## src/rtl/ps2_drive_keys.sv

```systemverilog
// PS/2 keyboard receiver and drive-key decoder: turns scan-code set 2 frames
// into mutually exclusive direction flags and a speed level.
module ps2_drive_keys #(
    parameter int         FILTER_LEN     = 8,
    parameter int         TIMEOUT_CYCLES = 50_000,
    parameter logic [3:0] SPEED_RESET    = 4'd5
) (
    input  logic       CLOCK_50,
    input  logic       reset,
    input  logic       ps2_clk,
    input  logic       ps2_dat,
    output logic       w,
    output logic       a,
    output logic       s,
    output logic       d,
    output logic       wa,
    output logic       wd,
    output logic       as,
    output logic       sd,
    output logic       stop,
    output logic [3:0] speed_level,
    output logic       key_event,
    output logic       frame_err
);
    localparam int FW = $clog2(FILTER_LEN + 1);
    localparam int TW = $clog2(TIMEOUT_CYCLES + 1);
    localparam logic [FW-1:0] FMAX = FW'(FILTER_LEN - 1);
    localparam logic [TW-1:0] TMAX = TW'(TIMEOUT_CYCLES - 1);

    typedef enum logic [1:0] {ST_IDLE, ST_DATA, ST_PARITY, ST_STOP} rx_state_t;

    logic [1:0]    clk_sync_q, dat_sync_q;
    logic [FW-1:0] filt_cnt_q;
    logic          filt_clk_q, filt_prev_q;
    logic          fall;
    logic          dat_s;

    rx_state_t     state_q, state_d;
    logic [2:0]    bit_cnt_q, bit_cnt_d;
    logic [7:0]    shift_q, shift_d;
    logic          par_ok_q, par_ok_d;
    logic [TW-1:0] timer_q, timer_d;
    logic          byte_valid_q, byte_valid_d;
    logic          frame_err_q, frame_err_d;
    logic          clr_prefix_q, clr_prefix_d;

    logic          brk_q, ext_q;
    logic          kw_q, ka_q, ks_q, kd_q, ksp_q;
    logic [3:0]    speed_q, speed_out_q;
    logic [8:0]    flags_q, flags_d;

    assign dat_s = dat_sync_q[1];
    // Falling edge of the filtered clock is seen in the cycle after it drops.
    assign fall  = filt_prev_q & ~filt_clk_q;

    // Two-flop synchronisers; idle PS/2 lines are high.
    always_ff @(posedge CLOCK_50) begin
        if (reset) begin
            clk_sync_q <= 2'b11;
            dat_sync_q <= 2'b11;
        end else begin
            clk_sync_q <= {clk_sync_q[0], ps2_clk};
            dat_sync_q <= {dat_sync_q[0], ps2_dat};
        end
    end

    // Glitch filter: accept a clock level only after FILTER_LEN differing samples.
    always_ff @(posedge CLOCK_50) begin
        if (reset) begin
            filt_cnt_q  <= '0;
            filt_clk_q  <= 1'b1;
            filt_prev_q <= 1'b1;
        end else begin
            filt_prev_q <= filt_clk_q;
            if (clk_sync_q[1] == filt_clk_q) begin
                filt_cnt_q <= '0;
            end else if (filt_cnt_q == FMAX) begin
                filt_clk_q <= clk_sync_q[1];
                filt_cnt_q <= '0;
            end else begin
                filt_cnt_q <= filt_cnt_q + FW'(1);
            end
        end
    end

    // Receiver state register.
    always_ff @(posedge CLOCK_50) begin
        if (reset) begin
            state_q      <= ST_IDLE;
            bit_cnt_q    <= '0;
            shift_q      <= '0;
            par_ok_q     <= 1'b0;
            timer_q      <= '0;
            byte_valid_q <= 1'b0;
            frame_err_q  <= 1'b0;
            clr_prefix_q <= 1'b0;
        end else begin
            state_q      <= state_d;
            bit_cnt_q    <= bit_cnt_d;
            shift_q      <= shift_d;
            par_ok_q     <= par_ok_d;
            timer_q      <= timer_d;
            byte_valid_q <= byte_valid_d;
            frame_err_q  <= frame_err_d;
            clr_prefix_q <= clr_prefix_d;
        end
    end

    // Receiver next-state: start, 8 data bits LSB first, odd parity, stop, plus idle timeout.
    always_comb begin
        state_d      = state_q;
        bit_cnt_d    = bit_cnt_q;
        shift_d      = shift_q;
        par_ok_d     = par_ok_q;
        byte_valid_d = 1'b0;
        frame_err_d  = 1'b0;
        clr_prefix_d = 1'b0;
        timer_d      = (state_q == ST_IDLE || fall) ? '0 : timer_q + TW'(1);
        case (state_q)
            ST_IDLE: begin
                if (fall) begin
                    if (dat_s) begin
                        frame_err_d = 1'b1;
                    end else begin
                        state_d   = ST_DATA;
                        bit_cnt_d = '0;
                    end
                end
            end
            ST_DATA: begin
                if (fall) begin
                    shift_d   = {dat_s, shift_q[7:1]};
                    bit_cnt_d = bit_cnt_q + 3'd1;
                    if (bit_cnt_q == 3'd7) state_d = ST_PARITY;
                end
            end
            ST_PARITY: begin
                if (fall) begin
                    par_ok_d = ^{shift_q, dat_s};
                    state_d  = ST_STOP;
                end
            end
            ST_STOP: begin
                if (fall) begin
                    state_d = ST_IDLE;
                    if (dat_s && par_ok_q) begin
                        byte_valid_d = 1'b1;
                    end else begin
                        frame_err_d  = 1'b1;
                        clr_prefix_d = 1'b1;
                    end
                end
            end
            default: state_d = ST_IDLE;
        endcase
        if (state_q != ST_IDLE && !fall && timer_q == TMAX) begin
            state_d      = ST_IDLE;
            frame_err_d  = 1'b1;
            clr_prefix_d = 1'b1;
        end
    end

    // Scan-code decoder: prefixes, held drive keys and speed selection.
    always_ff @(posedge CLOCK_50) begin
        if (reset) begin
            brk_q   <= 1'b0;
            ext_q   <= 1'b0;
            kw_q    <= 1'b0;
            ka_q    <= 1'b0;
            ks_q    <= 1'b0;
            kd_q    <= 1'b0;
            ksp_q   <= 1'b0;
            speed_q <= SPEED_RESET;
        end else begin
            if (clr_prefix_q) begin
                brk_q <= 1'b0;
                ext_q <= 1'b0;
            end
            if (byte_valid_q) begin
                if (shift_q == 8'hF0) begin
                    brk_q <= 1'b1;
                end else if (shift_q == 8'hE0) begin
                    ext_q <= 1'b1;
                end else begin
                    brk_q <= 1'b0;
                    ext_q <= 1'b0;
                    if (!ext_q) begin
                        case (shift_q)
                            8'h1D: kw_q  <= !brk_q;
                            8'h1C: ka_q  <= !brk_q;
                            8'h1B: ks_q  <= !brk_q;
                            8'h23: kd_q  <= !brk_q;
                            8'h29: ksp_q <= !brk_q;
                            8'h16: if (!brk_q) speed_q <= 4'd1;
                            8'h1E: if (!brk_q) speed_q <= 4'd2;
                            8'h26: if (!brk_q) speed_q <= 4'd3;
                            8'h25: if (!brk_q) speed_q <= 4'd4;
                            8'h2E: if (!brk_q) speed_q <= 4'd5;
                            8'h36: if (!brk_q) speed_q <= 4'd6;
                            8'h3D: if (!brk_q) speed_q <= 4'd7;
                            8'h3E: if (!brk_q) speed_q <= 4'd8;
                            8'h46: if (!brk_q) speed_q <= 4'd9;
                            8'h45: if (!brk_q) speed_q <= 4'd10;
                            default: ;
                        endcase
                    end
                end
            end
        end
    end

    // Direction mapping; conflicting combinations leave every flag low.
    always_comb begin
        flags_d    = '0;
        flags_d[0] = ksp_q;
        if (!ksp_q) begin
            flags_d[8] = kw_q & !ka_q & !ks_q & !kd_q;
            flags_d[7] = ka_q & !kw_q & !ks_q & !kd_q;
            flags_d[6] = ks_q & !kw_q & !ka_q & !kd_q;
            flags_d[5] = kd_q & !kw_q & !ks_q & !ka_q;
            flags_d[4] = kw_q & ka_q & !ks_q & !kd_q;
            flags_d[3] = kw_q & kd_q & !ks_q & !ka_q;
            flags_d[2] = ks_q & ka_q & !kw_q & !kd_q;
            flags_d[1] = ks_q & kd_q & !kw_q & !ka_q;
        end
    end

    // Registered outputs.
    always_ff @(posedge CLOCK_50) begin
        if (reset) begin
            flags_q     <= '0;
            speed_out_q <= SPEED_RESET;
        end else begin
            flags_q     <= flags_d;
            speed_out_q <= speed_q;
        end
    end

    assign {w, a, s, d, wa, wd, as, sd, stop} = flags_q;
    assign speed_level = speed_out_q;
    assign key_event   = byte_valid_q;
    assign frame_err   = frame_err_q;
endmodule

```

## config.mk

```make
export PLATFORM = ihp-sg13g2
export DESIGN_NAME = ps2_drive_keys
export DESIGN_NICKNAME = d
export VERILOG_FILES = /design/src/rtl/ps2_drive_keys.sv
export SDC_FILE = /design/constraint.sdc
export NUM_CORES = 1
export LEC_CHECK = 0
export BUFFER_PORTS_ARGS = -buffer_cell sg13g2_buf_4
export CAP_MARGIN = 0
export CORE_MARGIN = 35
export CORE_UTILIZATION = 40
export CTS_BUF_LIST = sg13g2_buf_4 sg13g2_buf_8 sg13g2_buf_16
export CTS_CLUSTER_DIAMETER = 100
export DETAILED_ROUTE_END_ITERATION = 10
export PLACE_DENSITY_LB_ADDON = 0.05
export SLEW_MARGIN = 20
export SYNTH_ARGS = -nofsm -noshare
export SYNTH_HDL_FRONTEND = slang
export SYNTH_SLANG_ARGS = --single-unit
```

## constraint.sdc

```tcl
create_clock -name CLOCK_50 -period 2.7 [get_ports CLOCK_50]
set_clock_uncertainty 0.15 [all_clocks]
set_input_delay 0 -clock CLOCK_50 [delete_from_list [all_inputs] [get_ports CLOCK_50]]
set_output_delay 0 -clock CLOCK_50 [all_outputs]
set_load 0.1 [all_outputs]
```

# Word-level counts from Yosys, hierarchy flattened
# Cells that the tools add are included.
# Widths: inputs -> output; s select.
# totals
output_inout_bits	15
register_bits	67
word_cells	169
in_bits	4
# op_classes
addsub	3
reduce_logical	31
n_bitwise	32
n_mux	39
n_eq_ne	40
# ops
op	count
$eq 8x6->1 const B	8
$eq 8x5->1 const B	5
$mux 4	10
$pmux 4 s10	1
$ne 2x2->1 const B	16
$and 1x1->1	25
$reduce_and 5->1	5
$add 16x1->16 const B	1
$eq 16x16->1 const B	1
$eq 8x7->1 const B	2
$eq 8x8->1 const B	2
$mux 1	16
$reduce_and 15->1	1
$mux 2	6
$reduce_bool 10->1	1
$mux 3	3
$reduce_xor 9->1	1
$pmux 2 s4	1
$not 1->1	7
$logic_not 1->1	6
$pmux 3 s2	1
$reduce_and 2->1	3
$reduce_and 6->1	1
$reduce_or 2->1	3
14 further kinds	19

# Longest topological paths before layout
# Gate-level depths: netlist of run 1.
# logic_depth
depth_word	6
depth_mapped	7
mapped_depth_nobuf	6

# Least setup slack after synthesis of run 1
# Ideal clock, no wire load.
# synth_path
path_kind	register to register
from	register byte_valid_q, in the netlist key_event
to	register speed_q[2]
required_time_ns	2.428
period_less_slack_ns	1.401
path_slack_ns	1.299
arrival_ns	1.129
path_buffers	0
path_stages_with_launch	6
setup_ns	0.122
cell_sequence	dfrbpq_1 -> nand2b_1 -> nor2_1 -> nand2_1 -> nor2_1 -> mux2_1
# synth_between
elab_chain_cells	1
# synth_lines
item	line	source
from (decl)	43	logic byte_valid_q, byte_valid_d;
from (signal assigned)	103	byte_valid_q <= byte_valid_d;
$reduce_and 15->1 (no line)	n/a	
to (signal assigned)	173	speed_q <= SPEED_RESET;
to (signal assigned)	194	8'h16: if (!brk_q) speed_q <= 4'd1;
to (signal assigned)	195	8'h1E: if (!brk_q) speed_q <= 4'd2;
to (decl)	49	logic [3:0] speed_q, speed_out_q;
# Every way passes these cells.
# A chain may end at the register's enable or synchronous reset.

# Worst setup path after layout of run 1
# layout_path
from	register shift_q[0]
to	register speed_q[0]
# layout_between
elab_chain_cells	3
elab_cells_between_ends	27
cone_classes	eq/ne: 22; mux: 1; bitwise: 2; reduce/logical: 2
# layout_lines
item	line	source
from (decl)	40	logic [7:0] shift_q, shift_d;
from (signal assigned)	100	shift_q <= shift_d;
$eq 8x7->1, or another cell as far along	188	case (shift_q)
$reduce_bool 10->1 (no line), or another cell as far along	n/a	
$reduce_and 15->1 (no line)	n/a	
to (signal assigned)	194	
to (signal assigned)	195	
to (signal assigned)	196	8'h26: if (!brk_q) speed_q <= 4'd3;
# Parallel ways exist; a longest one is shown, timed or not.

==> results of run 1 <==
[what timing repair did]
item | in CTS | in global routing
hold endpoints to repair | 37 | 0
hold buffers | 7 | 0
setup buffers | 0 | 0
[sequential cells by signal (all words and copies together) (netlist names), 2 cells and up]
register     flops
speed_level      4
speed_q          4
bit_cnt_q        3
shift_q          8
clk_sync_q       2
state_q          2
filt_cnt_q       4
flags_q          9
timer_q         16
dat_sync_q       2
[kinds of logic after synthesis]
kind of cell | synth area share, %
simple gates | 26.35
buf+inv | 2.810
mux | 1.249
xor+xnor | 6.994
other cells | 0.1249
compound gates | 5.991
flops | 56.48
[placed cells by master, fill, tap and decap left out, drive strengths merged]
master and count:
a21o 1, a21oi 24, a22oi 5, and2 4, and3 1, and4 1, buf 50, dfrbpq 67
dlygate4sd3 7, inv 25, mux2 4, nand2 39, nand2b 7, nand3 18, nand3b 2, nand4 6
nor2 53, nor2b 17, nor3 11, nor4 10, o21ai 7, or2 11, or3 1, tiehi 67
xnor2 12, xor2 16
[Yosys cell counts, types with 4 or more instances]
cell type        number  area (µm²)
sg13g2_o21ai_1        7       63.50
sg13g2_xnor2_1       12       174.2
sg13g2_xor2_1        16       232.2
sg13g2_nand2_1       39       283.0
sg13g2_nor2_1        53       384.7
sg13g2_buf_1         11       79.83
sg13g2_nand3_1       18       163.3
sg13g2_nand4_1        6       65.32
sg13g2_nor2b_1       17       154.2
sg13g2_mux2_1         4       72.58
sg13g2_inv_1         12       65.32
sg13g2_dfrbpq_1      67        3282
sg13g2_a22oi_1        5       54.24
sg13g2_a21oi_1       24       217.7
sg13g2_nand2b_1       7       63.50
sg13g2_or2_1         11       99.79
sg13g2_nor3_1        10       90.72
sg13g2_nor4_1        10       108.9
sg13g2_and2_1         4       36.29
[cell type report]
type                       instances  share of cell area [%]
clock inverter                    13                  0.9450
multi-input combinational        250                   31.50
sequential                        67                   43.83
tie                               67                   6.494
inverter                          12                  0.8723
timing repair buffer              40                   6.470
clock buffer                      17                   9.886
[critical path, stage by stage (launching register included)]
cell and delay (ns):
sg13g2_dfrbpq_1 0.24, sg13g2_nor2b_1 0.30, sg13g2_a21oi_1 0.13, sg13g2_nor4_1 0.17, sg13g2_nor3_1 0.12, sg13g2_nor2_1 0.13
sg13g2_mux2_1 0.18
[path summary, 6_finish.rpt]
| kind | startpoint | to | slack (ns) | cells past startpoint |
|---|---|---|---|---|
| worst max-delay path | shift_q[0]$_SDFFE_PP0P_ | speed_q[0]$_SDFFE_PP1P_ | 1.16 | 6 |
| worst min-delay path | reset | timer_q[5]$_SDFF_PP0_ | 0.04 | 4 |
| worst max register to register | shift_q[0]$_SDFFE_PP0P_ | speed_q[0]$_SDFFE_PP1P_ | 1.16 | 6 |
| worst min register to register | filt_cnt_q[3]$_SDFF_PP0_ | filt_cnt_q[3]$_SDFF_PP0_ | 0.12 | 2 |
[report_power, final]
group | internal (W) | switching [W] | total, W
clock network | 0.000918 | 0.000356 | 0.00127
registers | 0.00133 | 0.00000130 | 0.00133
logic | 0.0000129 | 0.0000193 | 0.0000323
[per-layer routing]
layer / vias up / part of all wire (%) / track usage (%) / wire length [µm]
Metal5: - / 0.069 / 0 / 6
Metal1: 1361 / - / - / -
Metal3: 32 / 46 / 5.563 / 4003
Metal2: 1011 / 53 / 8.360 / 4601
Metal4: 2 / 1.5 / 0 / 131
[metrics by stage]
| stage | area [µm²] | std cells | power [W] | worst slack, ns |
|---|---|---|---|---|
| global route | 7488 | 466 | 0.002717 | 1.015 |
| finish | 7488 | 466 | 0.002634 | 1.162 |
| global placement | 6563 | 429 | 0.001367 | 1.195 |
| detailed placement | 6563 | 429 | 0.001367 | 1.160 |
| floorplan | 6291 | 409 | 0.001360 | 1.299 |
| CTS | 7488 | 466 | 0.002664 | 1.163 |
==> impl_table.tex, run 1 <==
\begin{tabular}{lr}
\hline
Metric & Value \\
\hline
\multicolumn{2}{l}{\textbf{Status}} \\
Status & complete, but fails checks \\
Failing checks & fanout limit \\
\multicolumn{2}{l}{\textbf{Synthesis}} \\
Number of warning messages in the yosys log & 1 \\
Commonest register cell after synthesis & sg13g2\_dfrbpq\_1 \\
Gate Count Post-Synth & 343 \\
Number of different library cells in the post-synthesis netlist & 27 \\
Post-synthesis average cell area & 16.94 µm² \\
Register area share after synthesis & 56.48\% \\
Yosys reg bits & 67 \\
Synth Cell Area & 5812 µm² \\
\multicolumn{2}{l}{\textbf{Clock network}} \\
H-tree level count & 4 \\
CTS buffer count & 17 \\
Clock tree from TritonCTS & done \\
Clock insertion delay at the later pin of the skew report & 0.46 ns \\
Clock net sink count & 67 \\
Bufs on Longest Clock Path & 2 \\
Clock tree root buffer cell & sg13g2\_buf\_4 \\
Gates resized, CTS repair & 0 \\
CTS clock-pin slew for the worst setup and hold paths & 0.03 ns \\
\multicolumn{2}{l}{\textbf{Floorplanning}} \\
Number of tap instances & 0 \\
Die Wd & 190.5 µm \\
Number of rows created at floorplan & 31 \\
Die Outline Area & 36300 µm² \\
Initial Utilization & 41.16\% \\
Total core area & 14120 µm² \\
I/O pin count & 19 \\
Vertical die dimension & 190.5 µm \\
\multicolumn{2}{l}{\textbf{Drt}} \\
Number of antenna-violating nets in the routed design & 0 \\
Initial DRC Count & 88 \\
Routed len/inst & 18.76 µm \\
Total detailed-routing wirelength & 8.743 mm \\
Vias & 2406 \\
Avg Vias per Cell & 5.163 \\
Post-route DRC & 0 \\
First-pass DRT Iterations & 4 \\
\multicolumn{2}{l}{\textbf{Placed design}} \\
IO Port Bufs & 18 \\
Post-detail-place hpwl & 6.577 mm \\
Global placer's final weighted congestion & 0.4701 \\
\multicolumn{2}{l}{\textbf{Timing}} \\
Transition time at the pin with the least slew margin & 0.3610 ns \\
Endpoints failing hold & 0 \\
Post-route clock period utilization & 56.98\% \\
Final number of max-transition violations & 0 \\
Setup repair after global routing missed its margin & false \\
Headroom to the max-slew limit & 85.60\% \\
Number of setup violations in the final report & 0 \\
Post-route setup TNS & 0 ns \\
Number of max-fanout violations in the final report & 1 \\
Post-route worst hold slack & 0.04099 ns \\
Clock period minus worst slack & 1.538 ns \\
F\_max & 650.0 MHz \\
\multicolumn{2}{l}{\textbf{Hold path}} \\
Path class of the lowest-slack min-delay path & input port to register \\
\multicolumn{2}{l}{\textbf{Layout}} \\
NumNets Final & 459 \\
Ant. Diodes & 0 \\
Share of the core filled with cells in the final layout & 53.04\% \\
Area growth from synthesis to layout & 28.85\% \\
Fraction of layout instances using a drive strength above 1 & 7.725\% \\
Area used by sequential logic in the layout & 3282 µm² \\
Multi-input gate area in the final layout & 2359 µm² \\
Number of fill cells in the layout & 809 \\
\multicolumn{2}{l}{\textbf{Setup path}} \\
CP max FO & 7 \\
Critical Path Start Type & register \\
Arrival time worst endpoint & 1.73 ns \\
Required time of the worst setup path & 2.89 ns \\
Type of the setup path with the least slack & register to register \\
Critical Path Sink Type & register \\
\multicolumn{2}{l}{\textbf{Global route}} \\
Grt ovf & 0 \\
Pin count of the biggest net entering global routing & 17 \\
GR Util All Layers & 3.410\% \\
First-pass GRT wire length & 14.30 mm \\
Vias in the first global route & 2411 \\
Number of antenna violations at the first check in global routing & 0 \\
\multicolumn{2}{l}{\textbf{Power and ir drop}} \\
Total power density per cell area & 351.8 nW/µm² \\
Standby leakage power & 450.1 nW \\
Maximum resistive drop on vdd & 6.371 mV \\
\multicolumn{2}{l}{\textbf{Run}} \\
MaxCap Viol Count & 0 \\
\hline
\end{tabular}
No activity file was read; power rests on OpenSTA's default activity.
==> run 2: changes to the inputs <==
clock period = 1.45 ns   (was 2.7 ns; I/O delays follow)
==> run 2 against run 1 <==
Routed wire length up 0.82%; worst setup slack worse by 1.1 ns; critical path type unchanged; flip-flop and latch count unchanged; first-iteration DRC count down 14%; critical path depth down 1; highest routed layer unchanged; global-route usage about the same; the run still ends with fanout limit unresolved.
==> impl_table.tex, run 2 (synthesized netlist as in run 1, its figures left out) <==
\begin{tabular}{lr}
\hline
Metric & Value \\
\hline
\multicolumn{2}{l}{\textbf{Status}} \\
Status & complete, but fails checks \\
Failing checks & fanout limit \\
\multicolumn{2}{l}{\textbf{Setup path}} \\
Type of the setup path with the least slack & register to register \\
CP max FO & 8 \\
Reg-to-reg slack, setup & 0.10 ns \\
Arrival time worst endpoint & 1.53 ns \\
R2R depth & 5 \\
Critical Path Start Type & register \\
Required time of the worst setup path & 1.64 ns \\
Start of the worst register-to-register path & shift\_q[4]\$\_SDFFE\_PP0P\_ \\
Reg-to-reg critical path endpoint & speed\_q[0]\$\_SDFFE\_PP1P\_ \\
Critical Path Sink Type & register \\
\multicolumn{2}{l}{\textbf{Layout}} \\
Fraction of layout instances using a drive strength above 1 & 7.645\% \\
Share of the core filled with cells in the final layout & 53.91\% \\
Regs by FF count & timer\_q (16), flags\_q (9), shift\_q (8) \\
NumNets Final & 477 \\
Largest Register & timer\_q \\
Final instance area & 7611 µm² \\
Number of fill cells in the layout & 804 \\
Leading cell types in the layout, fill and taps excluded & sg13g2\_dfrbpq\_1 (67), sg13g2\_tiehi (67), sg13g2\_nor2\_1 (53) \\
Ant. Diodes & 0 \\
Flip-flop count of the largest register after layout & 16 \\
Area growth from synthesis to layout & 30.97\% \\
\multicolumn{2}{l}{\textbf{Clock network}} \\
Clock tree from TritonCTS & done \\
CTS clock-pin slew for the worst setup and hold paths & 0.03 ns \\
Number of buffers added for setup after CTS & 0 \\
Number of buffers inserted for hold repair after clock tree synthesis & 6 \\
CTS buffer count & 17 \\
Clock net sink count & 67 \\
Bufs on Longest Clock Path & 2 \\
Clock tree root buffer cell & sg13g2\_buf\_4 \\
Gates resized, CTS repair & 0 \\
H-tree level count & 4 \\
Clock insertion delay at the later pin of the skew report & 0.45 ns \\
\multicolumn{2}{l}{\textbf{Timing}} \\
Transition time at the pin with the least slew margin & 0.3203 ns \\
Number of setup violations in the final report & 0 \\
Post-route worst hold slack & 0.02485 ns \\
Post-route setup TNS & 0 ns \\
Clock period minus worst slack & 1.347 ns \\
Setup repair after global routing missed its margin & false \\
Headroom to the max-slew limit & 87.23\% \\
Number of max-fanout violations in the final report & 1 \\
Endpoints failing hold & 0 \\
Post-route clock period utilization & 92.88\% \\
Final number of max-transition violations & 0 \\
F\_max & 742.5 MHz \\
\multicolumn{2}{l}{\textbf{Global route}} \\
GR Util All Layers & 3.437\% \\
Vias in the first global route & 2473 \\
Number of antenna violations at the first check in global routing & 0 \\
Grt ovf & 0 \\
First-pass GRT wire length & 14.57 mm \\
Pin count of the biggest net entering global routing & 17 \\
\multicolumn{2}{l}{\textbf{Drt}} \\
Initial DRC Count & 76 \\
Routed len/inst & 18.21 µm \\
Avg Vias per Cell & 5.029 \\
Vias & 2434 \\
Number of antenna-violating nets in the routed design & 0 \\
First-pass DRT Iterations & 4 \\
Total detailed-routing wirelength & 8.815 mm \\
Post-route DRC & 0 \\
\multicolumn{2}{l}{\textbf{Placed design}} \\
Global placer's final weighted congestion & 0.4642 \\
Instance area at placement & 6702 µm² \\
Post-detail-place hpwl & 6.724 mm \\
IO Port Bufs & 18 \\
\multicolumn{2}{l}{\textbf{Floorplanning}} \\
Die Wd & 190.5 µm \\
Die Outline Area & 36300 µm² \\
Total core area & 14120 µm² \\
Vertical die dimension & 190.5 µm \\
Initial Utilization & 41.16\% \\
Number of tap instances & 0 \\
Number of rows created at floorplan & 31 \\
I/O pin count & 19 \\
\multicolumn{2}{l}{\textbf{Hold path}} \\
Path class of the lowest-slack min-delay path & input port to register \\
Hold Path Sink & flags\_q[4]\$\_SDFF\_PP0\_ \\
Number of cells on the worst hold path & 4 \\
Hold path start & reset \\
\multicolumn{2}{l}{\textbf{Power and ir drop}} \\
Standby leakage power & 445.1 nW \\
Maximum resistive drop on vdd & 6.692 mV \\
Total chip power & 0.004886 W \\
Total power density per cell area & 641.9 nW/µm² \\
\multicolumn{2}{l}{\textbf{Run}} \\
MaxCap Viol Count & 0 \\
\hline
\end{tabular}
==> run 2: changes by cell type in the layout (fill, tap and decap cells not counted) <==
| cell | before | now |
|---|---|---|
| sg13g2_buf_2 | 0 | 1 |
| sg13g2_buf_1 | 15 | 33 |
| sg13g2_dlygate4sd3_1 | 7 | 6 |
==> run 2: cell type report <==
type / instances / area, µm² / area share, %
Clock buffer: 17 / 740.3 / 9.726
Multi-Input combinational cell: 250 / 2359 / 30.99
Clock inverter: 13 / 70.76 / 0.9297
Tie cell: 67 / 486.3 / 6.389
Timing Repair Buffer: 58 / 607.8 / 7.986
Sequential cell: 67 / 3282 / 43.12
Inverter: 12 / 65.32 / 0.8582
==> run 2: power by group <==
group	switching [W]	internal [W]	total [W]
Clock	0.000647	0.00171	0.00235
Sequential	0.00000198	0.00247	0.00247
Combinational	0.0000369	0.0000236	0.0000605
Total	0.000686	0.00420	0.00489
==> run 2: worst max path at each step <==
stage                            startpoint                       to  slack [ns]  cells after the start
floorplan              key_event$_SDFF_PP0_  speed_q[2]$_SDFFE_PP1P_        0.05                      5
global route        shift_q[5]$_SDFFE_PP0P_         ext_q$_SDFF_PP0_        0.01                      6
finish              shift_q[4]$_SDFFE_PP0P_  speed_q[0]$_SDFFE_PP1P_        0.10                      5
CTS                 shift_q[0]$_SDFFE_PP0P_  speed_q[0]$_SDFFE_PP1P_        0.12                      6
detailed placement  shift_q[0]$_SDFFE_PP0P_  speed_q[0]$_SDFFE_PP1P_        0.11                      6
global placement    shift_q[4]$_SDFFE_PP0P_  speed_q[0]$_SDFFE_PP1P_        0.14                      6
==> run 2: stage by stage <==
step	instances	setup WS [ns]
final	484	0.1033
after global routing	484	0.01263
after CTS	484	0.1165
after detailed placement	448	0.1084
after global placement	448	0.1405
after floorplan	409	0.04936
==> run 2: worst max-delay path, cell delays in order, from the launching register on <==
cell	delay (ns)
sg13g2_dfrbpq_1	0.27
sg13g2_nand2_1	0.16
sg13g2_nor4_1	0.21
sg13g2_nor3_1	0.13
sg13g2_nor2_1	0.13
sg13g2_mux2_1	0.18
==> run 2: metal layers <==
metal	wire, µm	vias up	global-route usage [%]
Metal5	12	-	0
Metal4	105	3	0
Metal3	3899	30	5.563
Metal2	4798	1000	8.480
Metal1	-	1401	-
==> run 3: changes to the inputs <==
CTS_BUF_LIST = unset   (was sg13g2_buf_4 sg13g2_buf_8 sg13g2_buf_16)
CTS_CLUSTER_DIAMETER = unset   (was 100)
==> run 3 against run 2 <==
The run still ends with fanout limit unresolved; cell count is 0.62% lower; cell area is 5.2% lower; sequential power hardly changed; combinational power is 8.8% lower; global-route usage hardly changed; register-to-register slack hardly changed; flip-flop and latch count stayed put; worst setup slack worse by 0.0046 ns.
==> impl_table.tex, run 3 (synthesized netlist as in run 1, its figures left out) <==
\begin{tabular}{lr}
\hline
Metric & Value \\
\hline
\multicolumn{2}{l}{\textbf{Timing}} \\
Post-route worst hold slack & 0.06693 ns \\
Clock period minus worst slack & 1.351 ns \\
Endpoints failing hold & 0 \\
Headroom to the max-slew limit & 91.42\% \\
Post-route setup TNS & 0 ns \\
Number of max-fanout violations in the final report & 1 \\
F\_max & 740.0 MHz \\
Setup repair after global routing missed its margin & false \\
Number of setup violations in the final report & 0 \\
Final number of max-transition violations & 0 \\
Post-route clock period utilization & 93.20\% \\
Transition time at the pin with the least slew margin & 0.2152 ns \\
\multicolumn{2}{l}{\textbf{Clock network}} \\
CTS clock-pin slew for the worst setup and hold paths & 0.03 ns \\
H-tree level count & 4 \\
Clock insertion delay at the later pin of the skew report & 0.33 ns \\
CTS buffer count & 17 \\
Bufs on Longest Clock Path & 2 \\
Clock tree root buffer cell & sg13g2\_buf\_4 \\
Clock net sink count & 67 \\
Clock tree from TritonCTS & done \\
\multicolumn{2}{l}{\textbf{Floorplanning}} \\
I/O pin count & 19 \\
Vertical die dimension & 190.5 µm \\
Total core area & 14120 µm² \\
Number of tap instances & 0 \\
Die Outline Area & 36300 µm² \\
Die Wd & 190.5 µm \\
Initial Utilization & 41.16\% \\
Number of rows created at floorplan & 31 \\
\multicolumn{2}{l}{\textbf{Drt}} \\
First-pass DRT Iterations & 4 \\
Avg Vias per Cell & 5.108 \\
Total detailed-routing wirelength & 8.717 mm \\
Routed len/inst & 18.12 µm \\
Vias & 2457 \\
Number of antenna-violating nets in the routed design & 0 \\
Post-route DRC & 0 \\
Initial DRC Count & 102 \\
\multicolumn{2}{l}{\textbf{Global route}} \\
Vias in the first global route & 2467 \\
GR Util All Layers & 3.421\% \\
Number of antenna violations at the first check in global routing & 0 \\
First-pass GRT wire length & 14.41 mm \\
Pin count of the biggest net entering global routing & 17 \\
Grt ovf & 0 \\
\multicolumn{2}{l}{\textbf{Layout}} \\
Fraction of layout instances using a drive strength above 1 & 7.692\% \\
Number of cells in the finished layout apart from fillers & 481 \\
Leading cell types in the layout, fill and taps excluded & sg13g2\_dfrbpq\_1 (67), sg13g2\_tiehi (67), sg13g2\_nor2\_1 (53) \\
Flip-flop count of the largest register after layout & 16 \\
Ant. Diodes & 0 \\
Share of the core filled with cells in the final layout & 51.10\% \\
Regs by FF count & timer\_q (16), flags\_q (9), shift\_q (8) \\
Area growth from synthesis to layout & 24.13\% \\
NumNets Final & 474 \\
Largest Register & timer\_q \\
\multicolumn{2}{l}{\textbf{Placed design}} \\
Cell count after placement & 448 \\
IO Port Bufs & 18 \\
Post-detail-place hpwl & 6.724 mm \\
Global placer's final weighted congestion & 0.4642 \\
\multicolumn{2}{l}{\textbf{Setup path}} \\
R2R depth & 5 \\
Start of the worst register-to-register path & shift\_q[4]\$\_SDFFE\_PP0P\_ \\
Required time of the worst setup path & 1.52 ns \\
CP max FO & 8 \\
Critical Path Sink Type & register \\
Critical Path Start Type & register \\
Reg-to-reg critical path endpoint & speed\_q[0]\$\_SDFFE\_PP1P\_ \\
Type of the setup path with the least slack & register to register \\
Arrival time worst endpoint & 1.42 ns \\
Reg-to-reg slack, setup & 0.1 ns \\
\multicolumn{2}{l}{\textbf{Status}} \\
Status & complete, but fails checks \\
Failing checks & fanout limit \\
\multicolumn{2}{l}{\textbf{Hold path}} \\
Hold Path Sink & clk\_sync\_q[0]\$\_SDFF\_PP1\_ \\
Path class of the lowest-slack min-delay path & input port to register \\
Number of cells on the worst hold path & 3 \\
Hold path start & ps2\_clk \\
\multicolumn{2}{l}{\textbf{Power and ir drop}} \\
Standby leakage power & 457.4 nW \\
Maximum resistive drop on vdd & 8.203 mV \\
Total power density per cell area & 541.2 nW/µm² \\
\multicolumn{2}{l}{\textbf{Run}} \\
MaxCap Viol Count & 0 \\
\hline
\end{tabular}
[run 3: cell types whose count changed in the layout (fill, tap and decap cells not counted)]
cell / change
sg13g2_buf_8: +16
sg13g2_dlygate4sd3_1: -3
sg13g2_buf_16: -16
[run 3: final cells by class]
type                       count  area, µm²
multi-input combinational    250       2359
clock buffer                  17      391.9
clock inverter                13      70.76
inverter                      12      65.32
timing repair buffer          55      558.8
tie                           67      486.3
fill                         836       6904
sequential                    67       3282
[run 3: stage by stage]
stage / power, W / area [µm²] / worst slack [ns]
3_3_place_gp: 0.002546 / 6702 / 0.1405
3_5_place_dp: 0.002546 / 6702 / 0.1084
2_1_floorplan: 0.002532 / 6291 / 0.04936
5_1_grt: 0.004025 / 7214 / 0.01235
4_1_cts: 0.003945 / 7214 / 0.1075
6_report: 0.003904 / 7214 / 0.09863
[run 3: worst max path at each step]
| stage | startpoint | to | slack (ns) | cells after the start |
|---|---|---|---|---|
| floorplan | key_event$_SDFF_PP0_ | speed_q[2]$_SDFFE_PP1P_ | 0.05 | 5 |
| global placement | shift_q[4]$_SDFFE_PP0P_ | speed_q[0]$_SDFFE_PP1P_ | 0.14 | 6 |
| detailed placement | shift_q[0]$_SDFFE_PP0P_ | speed_q[0]$_SDFFE_PP1P_ | 0.11 | 6 |
| CTS | shift_q[0]$_SDFFE_PP0P_ | speed_q[0]$_SDFFE_PP1P_ | 0.11 | 6 |
| global route | shift_q[5]$_SDFFE_PP0P_ | speed_q[0]$_SDFFE_PP1P_ | 0.01 | 6 |
| finish | shift_q[4]$_SDFFE_PP0P_ | speed_q[0]$_SDFFE_PP1P_ | 0.1 | 5 |
[run 3: report_power, final]
part / switching, W / internal, W
logic: 0.0000359 / 0.0000193
clock network: 0.000519 / 0.000857
registers: 0.00000197 / 0.00247
total: 0.000557 / 0.00335
[run 3: what timing repair did]
| item | 4_1_cts | 5_1_grt |
|---|---|---|
| hold buffers | 3 | 0 |
| resized for setup | 0 | 0 |
| hold endpoints to repair | 37 | 0 |
| setup buffers | 0 | 0 |
[run 3: worst max-delay path, stage by stage, from the launching register on]
cell	delay [ns]
sg13g2_dfrbpq_1	0.27
sg13g2_nand2_1	0.16
sg13g2_nor4_1	0.21
sg13g2_nor3_1	0.13
sg13g2_nor2_1	0.13
sg13g2_mux2_1	0.18
[run 3: metal layers]
metal / track usage [%] / wire, µm / vias to the layer above / part of all wire (%)
Metal4: 0 / 99 / 5 / 1.1
Metal5: 0 / 16 / - / 0.18
Metal1: - / - / 1398 / -
Metal3: 5.525 / 3891 / 35 / 45
Metal2: 8.456 / 4709 / 1019 / 54
